==> src/rtl/ctrl_sequencer.sv <==
// Microcode control sequencer for the 8-bit CPU.
// Steps T0..LAST_STEP, decodes opcode/step/flags into the control word.
module ctrl_sequencer #(
  parameter int LAST_STEP = 4,
  parameter bit EARLY_END = 1'b1
) (
  input  logic        CLK,
  input  logic        RESETn,
  input  logic        CLR,
  input  logic [3:0]  OPCODE,
  input  logic        CF,
  input  logic        ZF,
  output logic [14:0] CTRL,
  output logic        FIn,
  output logic [2:0]  STEP,
  output logic        HALTED
);

  localparam logic [14:0] HLT = 15'h4000;
  localparam logic [14:0] MI  = 15'h2000;
  localparam logic [14:0] RI  = 15'h1000;
  localparam logic [14:0] RO  = 15'h0800;
  localparam logic [14:0] IO  = 15'h0400;
  localparam logic [14:0] II  = 15'h0200;
  localparam logic [14:0] AI  = 15'h0100;
  localparam logic [14:0] AO  = 15'h0080;
  localparam logic [14:0] EO  = 15'h0040;
  localparam logic [14:0] SU  = 15'h0020;
  localparam logic [14:0] BI  = 15'h0010;
  localparam logic [14:0] OI  = 15'h0008;
  localparam logic [14:0] CE  = 15'h0004;
  localparam logic [14:0] CO  = 15'h0002;
  localparam logic [14:0] J   = 15'h0001;

  localparam logic [2:0] LAST = 3'(LAST_STEP);

  logic [2:0]  step_q, step_d;
  logic        halted_q, halted_d;
  logic [14:0] word;
  logic        word_fin;
  logic        rst_act;

  assign rst_act = !RESETn || CLR;

  // Microcode decode of the current step, before halt/reset overrides.
  always_comb begin
    word     = '0;
    word_fin = 1'b1;
    if (step_q == 3'd0) begin
      word = MI | CO;
    end else if (step_q == 3'd1) begin
      word = RO | II | CE;
    end else begin
      case (OPCODE)
        4'b0001: begin
          if (step_q == 3'd2) word = IO | MI;
          if (step_q == 3'd3) word = RO | AI;
        end
        4'b0010, 4'b0011: begin
          if (step_q == 3'd2) word = IO | MI;
          if (step_q == 3'd3) word = RO | BI;
          if (step_q == 3'd4) begin
            word     = EO | AI | (OPCODE[0] ? SU : '0);
            word_fin = 1'b0;
          end
        end
        4'b0100: begin
          if (step_q == 3'd2) word = IO | MI;
          if (step_q == 3'd3) word = AO | RI;
        end
        4'b0101: if (step_q == 3'd2) word = IO | AI;
        4'b0110: if (step_q == 3'd2) word = IO | J;
        4'b0111: if (step_q == 3'd2 && CF) word = IO | J;
        4'b1000: if (step_q == 3'd2 && ZF) word = IO | J;
        4'b1110: if (step_q == 3'd2) word = AO | OI;
        4'b1111: if (step_q == 3'd2) word = HLT;
        default: word = '0;
      endcase
    end
  end

  // Output mux: reset forces the fetch word, halt forces HLT only.
  always_comb begin
    CTRL = word;
    FIn  = word_fin;
    if (rst_act) begin
      CTRL = MI | CO;
      FIn  = 1'b1;
    end else if (halted_q) begin
      CTRL = HLT;
      FIn  = 1'b1;
    end
  end

  // Next step: hold on halt, wrap at last step, or end early on empty word.
  always_comb begin
    step_d   = step_q;
    halted_d = halted_q;
    if (!halted_q) begin
      if (word[14]) begin
        halted_d = 1'b1;
      end else if (step_q == LAST) begin
        step_d = 3'd0;
      end else if (EARLY_END && step_q >= 3'd2 &&
                   word == '0 && word_fin) begin
        step_d = 3'd0;
      end else begin
        step_d = step_q + 3'd1;
      end
    end
  end

  // State registers with synchronous reset/clear.
  always_ff @(posedge CLK) begin
    if (rst_act) begin
      step_q   <= 3'd0;
      halted_q <= 1'b0;
    end else begin
      step_q   <= step_d;
      halted_q <= halted_d;
    end
  end

  assign STEP   = step_q;
  assign HALTED = halted_q;

endmodule

==> config.mk <==
export PLATFORM = ihp-sg13g2
export DESIGN_NAME = ctrl_sequencer
export DESIGN_NICKNAME = d
export VERILOG_FILES = /design/src/rtl/ctrl_sequencer.sv
export SDC_FILE = /design/constraint.sdc
export NUM_CORES = 1
export LEC_CHECK = 0
export ABC_AREA = 0
export BUFFER_PORTS_ARGS = -buffer_cell sg13g2_buf_2
export CAP_MARGIN = 20
export CORE_AREA = 18 18 81 84
export CTS_CLUSTER_SIZE = 4
export DETAILED_ROUTE_END_ITERATION = 12
export DIE_AREA = 0 0 99 102
export SYNTH_ARGS = -nofsm -noshare
export SYNTH_HDL_FRONTEND = slang
export SYNTH_SLANG_ARGS = --single-unit
==> constraint.sdc <==
create_clock -name CLK -period 1.5 [get_ports CLK]
set_clock_uncertainty 0.2 [all_clocks]
set_input_delay 0.3 -clock CLK [delete_from_list [all_inputs] [get_ports CLK]]
set_output_delay 0.3 -clock CLK [all_outputs]
set_load 0.005 [all_outputs]
; ---- Word level (Yosys, flattened, before mapping)
; Cells that the tools add are included.
[op_classes]
reduce_logical = 10
order_cmp = 1
bitwise_logic = 2
muxes = 27
n_eq_ne = 14
n_addsub = 1
[op_table]
columns = operator, n
row1 = $mux 15, 9
row2 = $pmux 15 s9, 1
row3 = $mux 11, 4
row4 = $eq 4x3->1 const B, 4
row5 = $logic_not 15->1, 1
row6 = $mux 14, 1
row7 = $eq 4x4->1 const B, 3
row8 = $eq 4x2->1 const B, 2
row9 = $mux 1, 8
row10 = $mux 8, 1
row11 = $eq 3x2->1 const B, 2
row12 = $mux 3, 2
row13 = $mux 6, 1
row14 = $eq 4x1->1 const B, 1
row15 = $logic_and 1x1->1, 4
row16 = $add 3x1->3 const B, 1
row17 = $eq 3x1->1 const B, 1
row18 = $eq 3x3->1 const B, 1
row19 = $ge 3x2->1 const B, 1
row20 = $logic_not 3->1, 1
row21 = $not 1->1, 2
row22 = $reduce_and 2->1, 1
row23 = $reduce_or 2->1, 1
row24 = $logic_not 1->1, 1
row25 = $logic_or 1x1->1, 1
[word_totals]
regBits = 4
elab_cells = 57
output_inout_bits = 20

; ---- Logic depth before layout (Yosys ltp)
[logic_depth]
depth_word = 12
mapped_depth = 7
ltp_nobuf = 6

; ---- Worst setup path after synthesis
; Ideal clock, no wire load.
[synth_path]
kind = input to output
start = input OPCODE[0]
end = output CTRL[10]
t_required_ps = 1000
arrival_time_ps = 855
n_path_buf = 1
setup_slack_ps = 145
stages = 5
path_cell_list = buf_8 -> nor4_1 -> a221oi_1 -> a21oi_1 -> nor2b_1
[synth_between]
elab_chain_cells = 7
elab_cells_between_ends = 16
cone_classes = eq/ne: 10 / mux: 5 / reduce/logical: 1
[synth_rtl]
columns = element, line_no
row1 = "start, declared", 10  ; input logic [3:0] OPCODE,
row2 = $eq 4x2->1, 54  ; case (OPCODE)
row3 = $reduce_or 2->1, 54
row4 = $pmux 15 s9 *, 54
row5 = $mux 15 *, 51  ; end else if (step_q == 3'd1) begin
row6 = $mux 15 *, 49  ; if (step_q == 3'd0) begin
row7 = $mux 15 *, 89  ; end else if (halted_q) begin
row8 = $mux 15 *, 86  ; if (rst_act) begin
row9 = "end, declared", 13  ; output logic [14:0] CTRL,
; Every way passes the cells marked *; elsewhere a longest branch is shown, timed or not.

; ---- Final worst setup path
[layout_path]
start = input OPCODE[3]
end = output CTRL[10]
; The elaborated chain is that of the path after synthesis.

==> run metrics <==
GR Overflow Total 0; post-synth top area share between 15 and 20%; final WL 2790 µm; RSZ-0062 raised after global routing yes; global-route wire length before repair 4390 µm; CTS buffer count 3; detailed-route via count 728; Die X-Extent just under 100 µm; post-layout net count 146; clock tree sinks 4; Die H about 100 µm; Worst-Skew Late Latency ~0.13 ns; DP HPWL 2290 µm; Fin Hold WS 0.194 ns; root cell of the clock tree buf_2; final hold vios 0; peak fanout along the critical path 7; Synth Warn # 1; Synth Flop Type dfrbpq_1; max-fanout violation count 0; Post-Syn Instances 88; run status completed; Area Growth Syn to Fin 31.5%; Unique masters post-synth 29; max cap viols 0; Synth area leaders dfrbpq_1 18%, buf_16 12%, nand2_1 5.2%; Max stage delay on crit path roughly 0.14 ns; Initial Util around 28%; Tmin final 1.46 ns; Final Util 36.6%; share of cells above drive strength 1 a little under two fifths; crit path launch type primary input; Final ANT Viol Nets 0; Cell Area, Synth around 1100 µm²; Setup WS post-layout ~0.044 ns; CTS tree done; power density cells 198 nW/µm²; # IOs 29; largest net degree at the start of global routing 9; vias in the first global route between 700 and 800; Peak supply drop 2650 µV; DRT Pass-1 Iters 4; total power roughly 0.00029 W; CORE AREA 4010 µm²; slowest CP cell nor4_2; fillers between 200 and 300; crit path DAT roughly 0.96 ns; GRT Total Usage 3.80%; Worst Hold Class flip-flop to flip-flop; total area of sequential cells 198 µm²; CP Data Required Time 1.00 ns; Commonest cells post-synth 8 x nand2_1, 8 x nor2_1, 7 x inv_1, 6 x o21ai_1; 1st-iter DRT viols between 40 and 50; hold-fix buffers at CTS 0; via-per-instance ratio ~5.4; area of the multi-input gates between 700 and 800 µm²; clk slew on worst S/H paths ~0.030 ns; Critical Path End Type output pin; Setup WS pre-CTS -0.00582 ns; # diodes 0; H-tree levels 1; Max Clock Freq just under 0.7 GHz; final setup violating endpoints 0; max_slew headroom 92.1%; synthesized area per cell 12.7 µm²; Synth area leader dfrbpq_1; initial antenna violation count 0; PortBufs 28; ordered cell list for the critical path buf_8 -> inv_2 -> nor4_2 -> a221oi_1 -> a21oi_1 -> nor2b_1 -> buf_2; drt wl/cell 20.6 µm; TAP cells 0; clk buf depth 2; final worst path period share 97.0%; Synth Register Bits 4; gpl congestion 0.491; kind of critical path primary input to output pin; worst-margin pin slew ~0.2 ns; FP Rows 17; max-slew violation count 0; Static Leakage 163 nW; Residual DRC 0; share of the yosys chip area belonging to registers 17.6%; Die ar. 10,100 µm²
[worst max-delay path, delay by kind of cell]
kind,cells,cell delay [ns]
and+or+nand+nor,2,0.26
AOI/OAI and AO/OA,2,0.22
buffers and inverters,3,0.17
[layer usage]
| metal | wire [µm] | track usage, % |
|---|---|---|
| Metal5 | 0 | 0 |
| Metal4 | 0 | 0 |
| Metal3 | 1150 | 5.05 |
| Metal2 | 1640 | 10.7 |
[worst paths after layout]
| kind | start | end | slack [ns] | cells past startpoint |
|---|---|---|---|---|
| worst max-delay path | OPCODE[3] | CTRL[10] | 0.04 | 7 |
| worst min-delay path | HALTED | STEP[0] | 0.19 | 2 |
| worst max register to register | STEP[2] | STEP[0] | 0.21 | 9 |
| worst min register to register | HALTED | STEP[0] | 0.19 | 2 |
[cell type report]
type / instances / share of cell area, %
Timing Repair Buffer: 47 / 30.0
Tie cell: 4 / 1.98
Clock buffer: 3 / 1.85
Inverter: 7 / 2.72
Multi-Input combinational cell: 70 / 49.9
Sequential cell: 4 / 13.5
[metrics by stage]
stage	setup TNS (ns)	cell area, µm²	std cells
after floorplan	0	1140	91
after global placement	0	1330	128
after detailed placement	-0.00595	1330	128
after CTS	0	1380	134
after global routing	-0.0181	1470	135
final	0	1470	135
[cells in the final DEF (no fill, tap or decap), types with 3 or more instances in the layout]
master,count
buf_4,5
nand3_1,3
nand2b_1,4
buf_1,15
nor3_1,4
and2_1,4
tiehi,4
a21oi_1,5
nor2b_2,3
nand2_1,7
inv_1,6
dfrbpq_1,3
buf_2,29
nor2_2,4
o21ai_1,6
nor2_1,7
[registers in the layout, indices dropped and copies added, names as in the netlist]
| signal | flops |
|---|---|
| STEP | 3 |
| HALTED | 1 |
[power by group]
part           switching (W)  internal, W
logic              0.0000408    0.0000375
registers         0.00000136     0.000148
clock network      0.0000249    0.0000389
total              0.0000671     0.000224
[timing repair]
item                       in CTS  in global routing
resized for setup               0                 15
setup endpoints to repair       2                 10
setup buffers                   3                  1
pin swaps                       2                  5
cloned                          0                  0
[cells by family (layout without fill, tap and decap cells)]
logic type / count (synthesis) / count (layout) / share of synthesized area, %
xor+xnor: 2 / 2 / 2.60
mux: 2 / 2 / 3.25
flops: 4 / 4 / 17.6
simple gates: 51 / 51 / 42.4
buf+inv: 13 / 57 / 19.7
other cells: 1 / 4 / 0.650
compound gates: 15 / 15 / 13.8
No activity file was read; power rests on OpenSTA's default activity.
